--- src/rtl/fp32_pkg.sv ---
// fp32_pkg: shared binary32 field widths, special encodings, flag
// indices, packed {sign, exp, frac} view and a 24-bit leading-zero count.
package fp32_pkg;

    localparam int SIGN_W = 1;
    localparam int EXP_W  = 8;
    localparam int FRAC_W = 23;
    localparam int BIAS   = 127;

    localparam logic [31:0] QNAN    = 32'h7FC0_0000;
    localparam logic [31:0] POS_INF = 32'h7F80_0000;

    localparam int FLAG_INVALID   = 3;
    localparam int FLAG_OVERFLOW  = 2;
    localparam int FLAG_UNDERFLOW = 1;
    localparam int FLAG_INEXACT   = 0;

    typedef struct packed {
        logic [SIGN_W-1:0] sign;
        logic [EXP_W-1:0]  exp;
        logic [FRAC_W-1:0] frac;
    } fp32_t;

    // Returns 24 for an all-zero input.
    function automatic logic [4:0] lzc24(input logic [23:0] v);
        logic [4:0] n;
        logic       hit;
        n   = 5'd0;
        hit = 1'b0;
        for (int i = 23; i >= 0; i--) begin
            if (!hit) begin
                if (v[i]) hit = 1'b1;
                else      n   = n + 5'd1;
            end
        end
        return n;
    endfunction

endpackage

--- src/rtl/fp32_round.sv ---
// fp32_round: round-to-nearest-even packer for a normalised product.
// Ports: i_sign, i_exp (signed biased exponent), i_mant {m[23:0],G,R,S};
//        o_res (packed binary32), o_ovf, o_unf, o_inx.
module fp32_round
    import fp32_pkg::*;
(
    input  logic              i_sign,
    input  logic signed [9:0] i_exp,
    input  logic [26:0]       i_mant,
    output fp32_t             o_res,
    output logic              o_ovf,
    output logic              o_unf,
    output logic              o_inx
);

    logic              w_tiny;
    logic signed [9:0] w_amt_raw;
    logic [4:0]        w_amt;
    logic [26:0]       w_mask;
    logic [26:0]       w_sh;
    logic [23:0]       w_m;
    logic              w_g;
    logic              w_r;
    logic              w_s;
    logic              w_up;
    logic [24:0]       w_sum;
    logic signed [9:0] w_exp_r;
    logic              w_grs;

    // Tininess is judged on the exponent before rounding.
    assign w_tiny    = (i_exp <= 10'sd0);
    assign w_amt_raw = 10'sd1 - i_exp;

    // Past 26 every significant bit is already in sticky.
    assign w_amt = !w_tiny              ? 5'd0  :
                   (w_amt_raw > 10'sd26) ? 5'd26 :
                   w_amt_raw[4:0];

    assign w_mask = ~(27'h7FF_FFFF << w_amt);
    assign w_sh   = i_mant >> w_amt;

    assign w_m = w_sh[26:3];
    assign w_g = w_sh[2];
    assign w_r = w_sh[1];
    assign w_s = w_sh[0] | (|(i_mant & w_mask));

    assign w_up  = w_g & (w_r | w_s | w_m[0]);
    assign w_sum = {1'b0, w_m} + {24'd0, w_up};

    assign w_exp_r = i_exp + $signed({9'd0, w_sum[24]});
    assign w_grs   = w_g | w_r | w_s;

    assign o_ovf = ~w_tiny & (w_exp_r >= 10'sd255);
    assign o_inx = w_grs | o_ovf;
    assign o_unf = w_tiny & o_inx;

    always_comb begin
        o_res      = '0;
        o_res.sign = i_sign;
        if (o_ovf) begin
            o_res.exp  = 8'hFF;
            o_res.frac = '0;
        end else if (w_tiny) begin
            // Rounding out of the top subnormal lands on exp field 1.
            o_res.exp  = {7'd0, w_sum[23]};
            o_res.frac = w_sum[22:0];
        end else begin
            o_res.exp  = w_exp_r[7:0];
            o_res.frac = w_sum[24] ? w_sum[23:1] : w_sum[22:0];
        end
    end

endmodule

--- src/rtl/fp32_multi.sv ---
// fp32_multi: combinational binary32 multiplier with sticky exception flags.
// Ports: clk, reset (sync, active-high), a, b -> op (a*b), flags
//        {invalid, overflow, underflow, inexact}, sticky_flags (registered).
module fp32_multi
    import fp32_pkg::*;
(
    input  logic        clk,
    input  logic        reset,
    input  logic [31:0] a,
    input  logic [31:0] b,
    output logic [31:0] op,
    output logic [3:0]  flags,
    output logic [3:0]  sticky_flags
);

    logic              w_sign;
    logic [7:0]        w_ea;
    logic [7:0]        w_eb;
    logic [22:0]       w_fa;
    logic [22:0]       w_fb;
    logic              w_a_nan;
    logic              w_b_nan;
    logic              w_a_snan;
    logic              w_b_snan;
    logic              w_a_inf;
    logic              w_b_inf;
    logic              w_a_zero;
    logic              w_b_zero;
    logic [23:0]       w_ma_raw;
    logic [23:0]       w_mb_raw;
    logic [4:0]        w_lza;
    logic [4:0]        w_lzb;
    logic [23:0]       w_ma;
    logic [23:0]       w_mb;
    logic signed [9:0] w_exa;
    logic signed [9:0] w_exb;
    logic [47:0]       w_prod;
    logic signed [9:0] w_exp;
    logic [26:0]       w_rmant;
    fp32_t             w_rres;
    logic              w_rovf;
    logic              w_runf;
    logic              w_rinx;
    logic [31:0]       w_op;
    logic [3:0]        w_flags;
    logic [3:0]        r_sticky;

    assign w_sign = a[31] ^ b[31];
    assign w_ea   = a[30:23];
    assign w_eb   = b[30:23];
    assign w_fa   = a[22:0];
    assign w_fb   = b[22:0];

    assign w_a_nan  = (w_ea == 8'hFF) && (w_fa != 23'd0);
    assign w_b_nan  = (w_eb == 8'hFF) && (w_fb != 23'd0);
    assign w_a_snan = w_a_nan & ~w_fa[22];
    assign w_b_snan = w_b_nan & ~w_fb[22];
    assign w_a_inf  = (w_ea == 8'hFF) && (w_fa == 23'd0);
    assign w_b_inf  = (w_eb == 8'hFF) && (w_fb == 23'd0);
    assign w_a_zero = (w_ea == 8'h00) && (w_fa == 23'd0);
    assign w_b_zero = (w_eb == 8'h00) && (w_fb == 23'd0);

    // Hidden bit only for normals; subnormals are left-justified here
    // so the product always lies in [2^46, 2^48).
    assign w_ma_raw = {|w_ea, w_fa};
    assign w_mb_raw = {|w_eb, w_fb};
    assign w_lza    = lzc24(w_ma_raw);
    assign w_lzb    = lzc24(w_mb_raw);
    assign w_ma     = w_ma_raw << w_lza;
    assign w_mb     = w_mb_raw << w_lzb;

    assign w_exa = $signed({2'b00, (w_ea == 8'd0) ? 8'd1 : w_ea})
                 - $signed({5'd0, w_lza});
    assign w_exb = $signed({2'b00, (w_eb == 8'd0) ? 8'd1 : w_eb})
                 - $signed({5'd0, w_lzb});

    assign w_prod = {24'd0, w_ma} * {24'd0, w_mb};

    assign w_exp = w_exa + w_exb - 10'(BIAS)
                 + $signed({9'd0, w_prod[47]});

    assign w_rmant = w_prod[47]
        ? {w_prod[47:24], w_prod[23], w_prod[22], |w_prod[21:0]}
        : {w_prod[46:23], w_prod[22], w_prod[21], |w_prod[20:0]};

    fp32_round u_round (
        .i_sign (w_sign),
        .i_exp  (w_exp),
        .i_mant (w_rmant),
        .o_res  (w_rres),
        .o_ovf  (w_rovf),
        .o_unf  (w_runf),
        .o_inx  (w_rinx)
    );

    always_comb begin
        w_op    = w_rres;
        w_flags = 4'd0;
        if (w_a_nan || w_b_nan) begin
            w_op                  = QNAN;
            w_flags[FLAG_INVALID] = w_a_snan | w_b_snan;
        end else if ((w_a_inf && w_b_zero) || (w_a_zero && w_b_inf)) begin
            w_op                  = QNAN;
            w_flags[FLAG_INVALID] = 1'b1;
        end else if (w_a_inf || w_b_inf) begin
            w_op = {w_sign, POS_INF[30:0]};
        end else if (w_a_zero || w_b_zero) begin
            w_op = {w_sign, 31'd0};
        end else begin
            w_flags[FLAG_OVERFLOW]  = w_rovf;
            w_flags[FLAG_UNDERFLOW] = w_runf;
            w_flags[FLAG_INEXACT]   = w_rinx;
        end
    end

    always_ff @(posedge clk) begin
        if (reset) r_sticky <= 4'd0;
        else       r_sticky <= r_sticky | w_flags;
    end

    assign op           = w_op;
    assign flags        = w_flags;
    assign sticky_flags = r_sticky;

endmodule

--- config.mk ---
export PLATFORM = ihp-sg13g2
export DESIGN_NAME = fp32_multi
export DESIGN_NICKNAME = d
export VERILOG_FILES = /design/src/rtl/fp32_pkg.sv /design/src/rtl/fp32_round.sv /design/src/rtl/fp32_multi.sv
export SDC_FILE = /design/constraint.sdc
export NUM_CORES = 2
export LEC_CHECK = 0
export ABC_CLOCK_PERIOD_IN_PS = 37500
export BUFFER_PORTS_ARGS = -buffer_cell sg13g2_buf_4
export CAP_MARGIN = 20
export CELL_PAD_IN_SITES_DETAIL_PLACEMENT = 1
export CELL_PAD_IN_SITES_GLOBAL_PLACEMENT = 1
export CORE_MARGIN = 18
export CORE_UTILIZATION = 55
export DETAILED_ROUTE_END_ITERATION = 10
export PLACE_DENSITY = 0.89
export SLEW_MARGIN = 20
export SYNTH_ARGS = -nofsm -noshare
export SYNTH_HDL_FRONTEND = slang
export SYNTH_HIERARCHICAL = 1
export SYNTH_SLANG_ARGS = --single-unit
--- constraint.sdc ---
create_clock -name clk -period 37.5 [get_ports clk]
set_clock_uncertainty 0.1 [all_clocks]
set_input_delay 5.625 -clock clk [delete_from_list [all_inputs] [get_ports clk]]
set_output_delay 5.625 -clock clk [all_outputs]
set_load 0.03 [all_outputs]
==> qor.yml <==
setup_path:
  cp.arrival_ps: 19240
  rr_worst_depth: 2
  path_class: "in -> out"
  crit_start: "b[21]"
  r2r-start: "sticky_flags[2]"
  crit_buf_inv: 15
  worst-path-stages: 69
  cp_max_fo: 8
  r2r-end: "sticky_flags[2]"
  setup.worst_path.end: "op[23]"
  critPathTopFamily: "compound AO/OA/AOI/OAI gates"
  cpMaxStageDelayCell: "a221oi_1"
  worstPathRequired_ps: 31770
  endpoint_kind: "output port"
  r2r_slack_ps: 36990
  critPathLaunchType: "input port"
  critical-path-max-stage-delay_ps: 720
floorplan:
  die_w_um: 387
  core_area_sq_um: 122000
  die_h_um: 387
  taps: 0
  die_area_sq_um: 150000
  rows: 92
  start_util_pct: 55.6
  io_pins: 106
sta:
  maxClockFrequency_mhz: 40.1
  fin_setup_tns_ps: 0
  relSlewSlack_pct: 62.8
  period_minus_slack_ps: 24960
  worst_pin_slew_ps: 933
  drv_slew: 0
  setup_viol: 0
  min_period_over_period_pct: 66.6
  finalHoldViolCount: 0
  rsz0062_at_grt: "false"
  drv_fanout: 0
yosys:
  synth.top_cell.area_share_pct: 16.6
  yosysTopAreaCell: "xnor2_1"
  synthFlopType: "dfrbpq_1"
  synth-seq-cells: 4
  postSynthCellCount: 6599
  netlist_area_sq_um: 67900
  synth_commonest_cells: "nand2_1 (935), xnor2_1 (777), nor2_1 (646)"
  avgSynthCellArea_sq_um: 10.3
  yosysMostFrequentCell: "nand2_1"
  netlist_top_cells_area: "xnor2_1 (17%), nand2_1 (10%), o21ai_1 (7.2%)"
  yosysWarnings: 4
  ys_seq_area_share_pct: 0.289
  synth_cell_types: 41
clocking:
  cts_buffers: 3
  clkTransAtPathRegs_ps: 20
  clock_sinks: 4
  clk_path_buf_depth: 2
  cts_max_level: 1
  cts_tree: "done"
  clock-root-buffer: "buf_16"
  cts_setup_buffers: 0
  clk_latency_ps: 120
  cts_hold_buf: 0
  cts_resized: 0
finish:
  largest_register_ffs: 4
  multi_input_area_sq_um: 58800
  fillers: 10199
  nNetsFinal: 6329
  diodes: 0
  layout-drive-gt1-share_pct: 3.19
  area_growth_pct: -5.47
  seq_area_sq_um: 196
placement:
  dp_hpwl_mm: 174
  port_buffers: 105
  gp_congestion: 0.616
status:
  status: "complete, no violations"
global_route:
  gr-total-overflow: 0
  antenna_found_initial: 0
  grt_max_degree: 9
  grt_usage_pct: 17.1
  grt_pass1_wl_mm: 310
  grt_pass1_vias: 43490
route:
  route.final.wire_length_mm: 204
  drt-wirelength-per-cell_um: 32.6
  vias_per_cell: 7.34
  firstDrtPassIters: 5
  ant_nets: 0
  remaining_drc_errors: 0
  drt_iter0_drc: 4329
  num_vias: 45974
flow_run:
  maxCapViolations: 0
worst_hold_path:
  holdCritPathClass: "reg -> reg"
[cells in the final DEF (no fill, tap or decap), types with 3 or more instances in the layout]
| cell type | instances |
|---|---|
| a21o_1 | 208 |
| a21oi_1 | 516 |
| a21oi_2 | 24 |
| a221oi_1 | 127 |
| a22oi_1 | 128 |
| and2_1 | 204 |
| and3_1 | 43 |
| and3_2 | 9 |
| and4_1 | 33 |
| buf_1 | 340 |
| buf_16 | 3 |
| buf_4 | 105 |
| dfrbpq_1 | 4 |
| inv_1 | 184 |
| inv_2 | 3 |
| mux2_1 | 102 |
| mux4_1 | 24 |
| nand2_1 | 935 |
| nand2_2 | 6 |
| nand2b_1 | 123 |
| nand3_1 | 240 |
| nand3b_1 | 23 |
| nand4_1 | 125 |
| nor2_1 | 646 |
| nor2_2 | 11 |
| nor2b_1 | 84 |
| nor3_1 | 122 |
| nor3_2 | 19 |
| nor4_1 | 60 |
| nor4_2 | 18 |
| o21ai_1 | 539 |
| or2_1 | 117 |
| or3_1 | 37 |
| or4_1 | 21 |
| tiehi | 4 |
| xnor2_1 | 777 |
| xor2_1 | 295 |
[metal layers]
metal	track usage (%)	routed length (um)	vias to the layer above
Metal5	0.189	1510	-
Metal4	2.84	25600	126
Metal3	25.2	83700	3055
Metal2	41.9	93500	21425
Metal1	-	-	21368
[worst min-delay path by stage]
| stage | to | start | slack (ps) | depth (start not counted) |
|---|---|---|---|---|
| finish | sticky_flags[3] | sticky_flags[3] | 190 | 2 |
| global route | sticky_flags[3] | sticky_flags[3] | 220 | 2 |
| CTS | sticky_flags[3] | sticky_flags[3] | 200 | 2 |
| detailed placement | sticky_flags[3] | sticky_flags[3] | 190 | 2 |
| global placement | sticky_flags[3] | sticky_flags[3] | 180 | 2 |
| floorplan | sticky_flags[3] | sticky_flags[3] | 250 | 2 |
[cells by family after synthesis]
logic type,share of synthesized area (%)
XOR/XNOR,22.9
flip-flops,0.289
buffers and inverters,13.1
AO/OA/AOI/OAI,23.3
multiplexers,4.07
other,0.0107
AND/OR/NAND/NOR,36.3
[area by class of cell]
| class | count | area share [%] |
|---|---|---|
| clock buffers | 3 | 0.212 |
| inverters | 188 | 1.61 |
| multi-input cells | 5617 | 91.6 |
| flip-flops and latches | 4 | 0.305 |
| tie cells | 4 | 0.0452 |
| repair buffers | 445 | 6.22 |
[through the flow]
step	utilization, %	instances	setup slack [ps]	hold WS, ps	cell area [sq um]
2_1_floorplan	-	6602	17030	254	67900
3_3_place_gp	52.5	6258	13600	178	64000
3_5_place_dp	52.5	6258	12880	192	64000
4_1_cts	52.6	6261	12830	196	64200
5_1_grt	52.6	6261	11390	220	64200
6_report	52.6	6261	12540	192	64200
[worst register-to-register path, stage by stage, from the launching register on]
cell,delay (ps)
dfrbpq_1,190
nor2_1,50
nor2_1,50
Power is left out: the tool's default activity adds up to more than one toggle a clock period on the data nets, which glitch-free logic cannot reach.
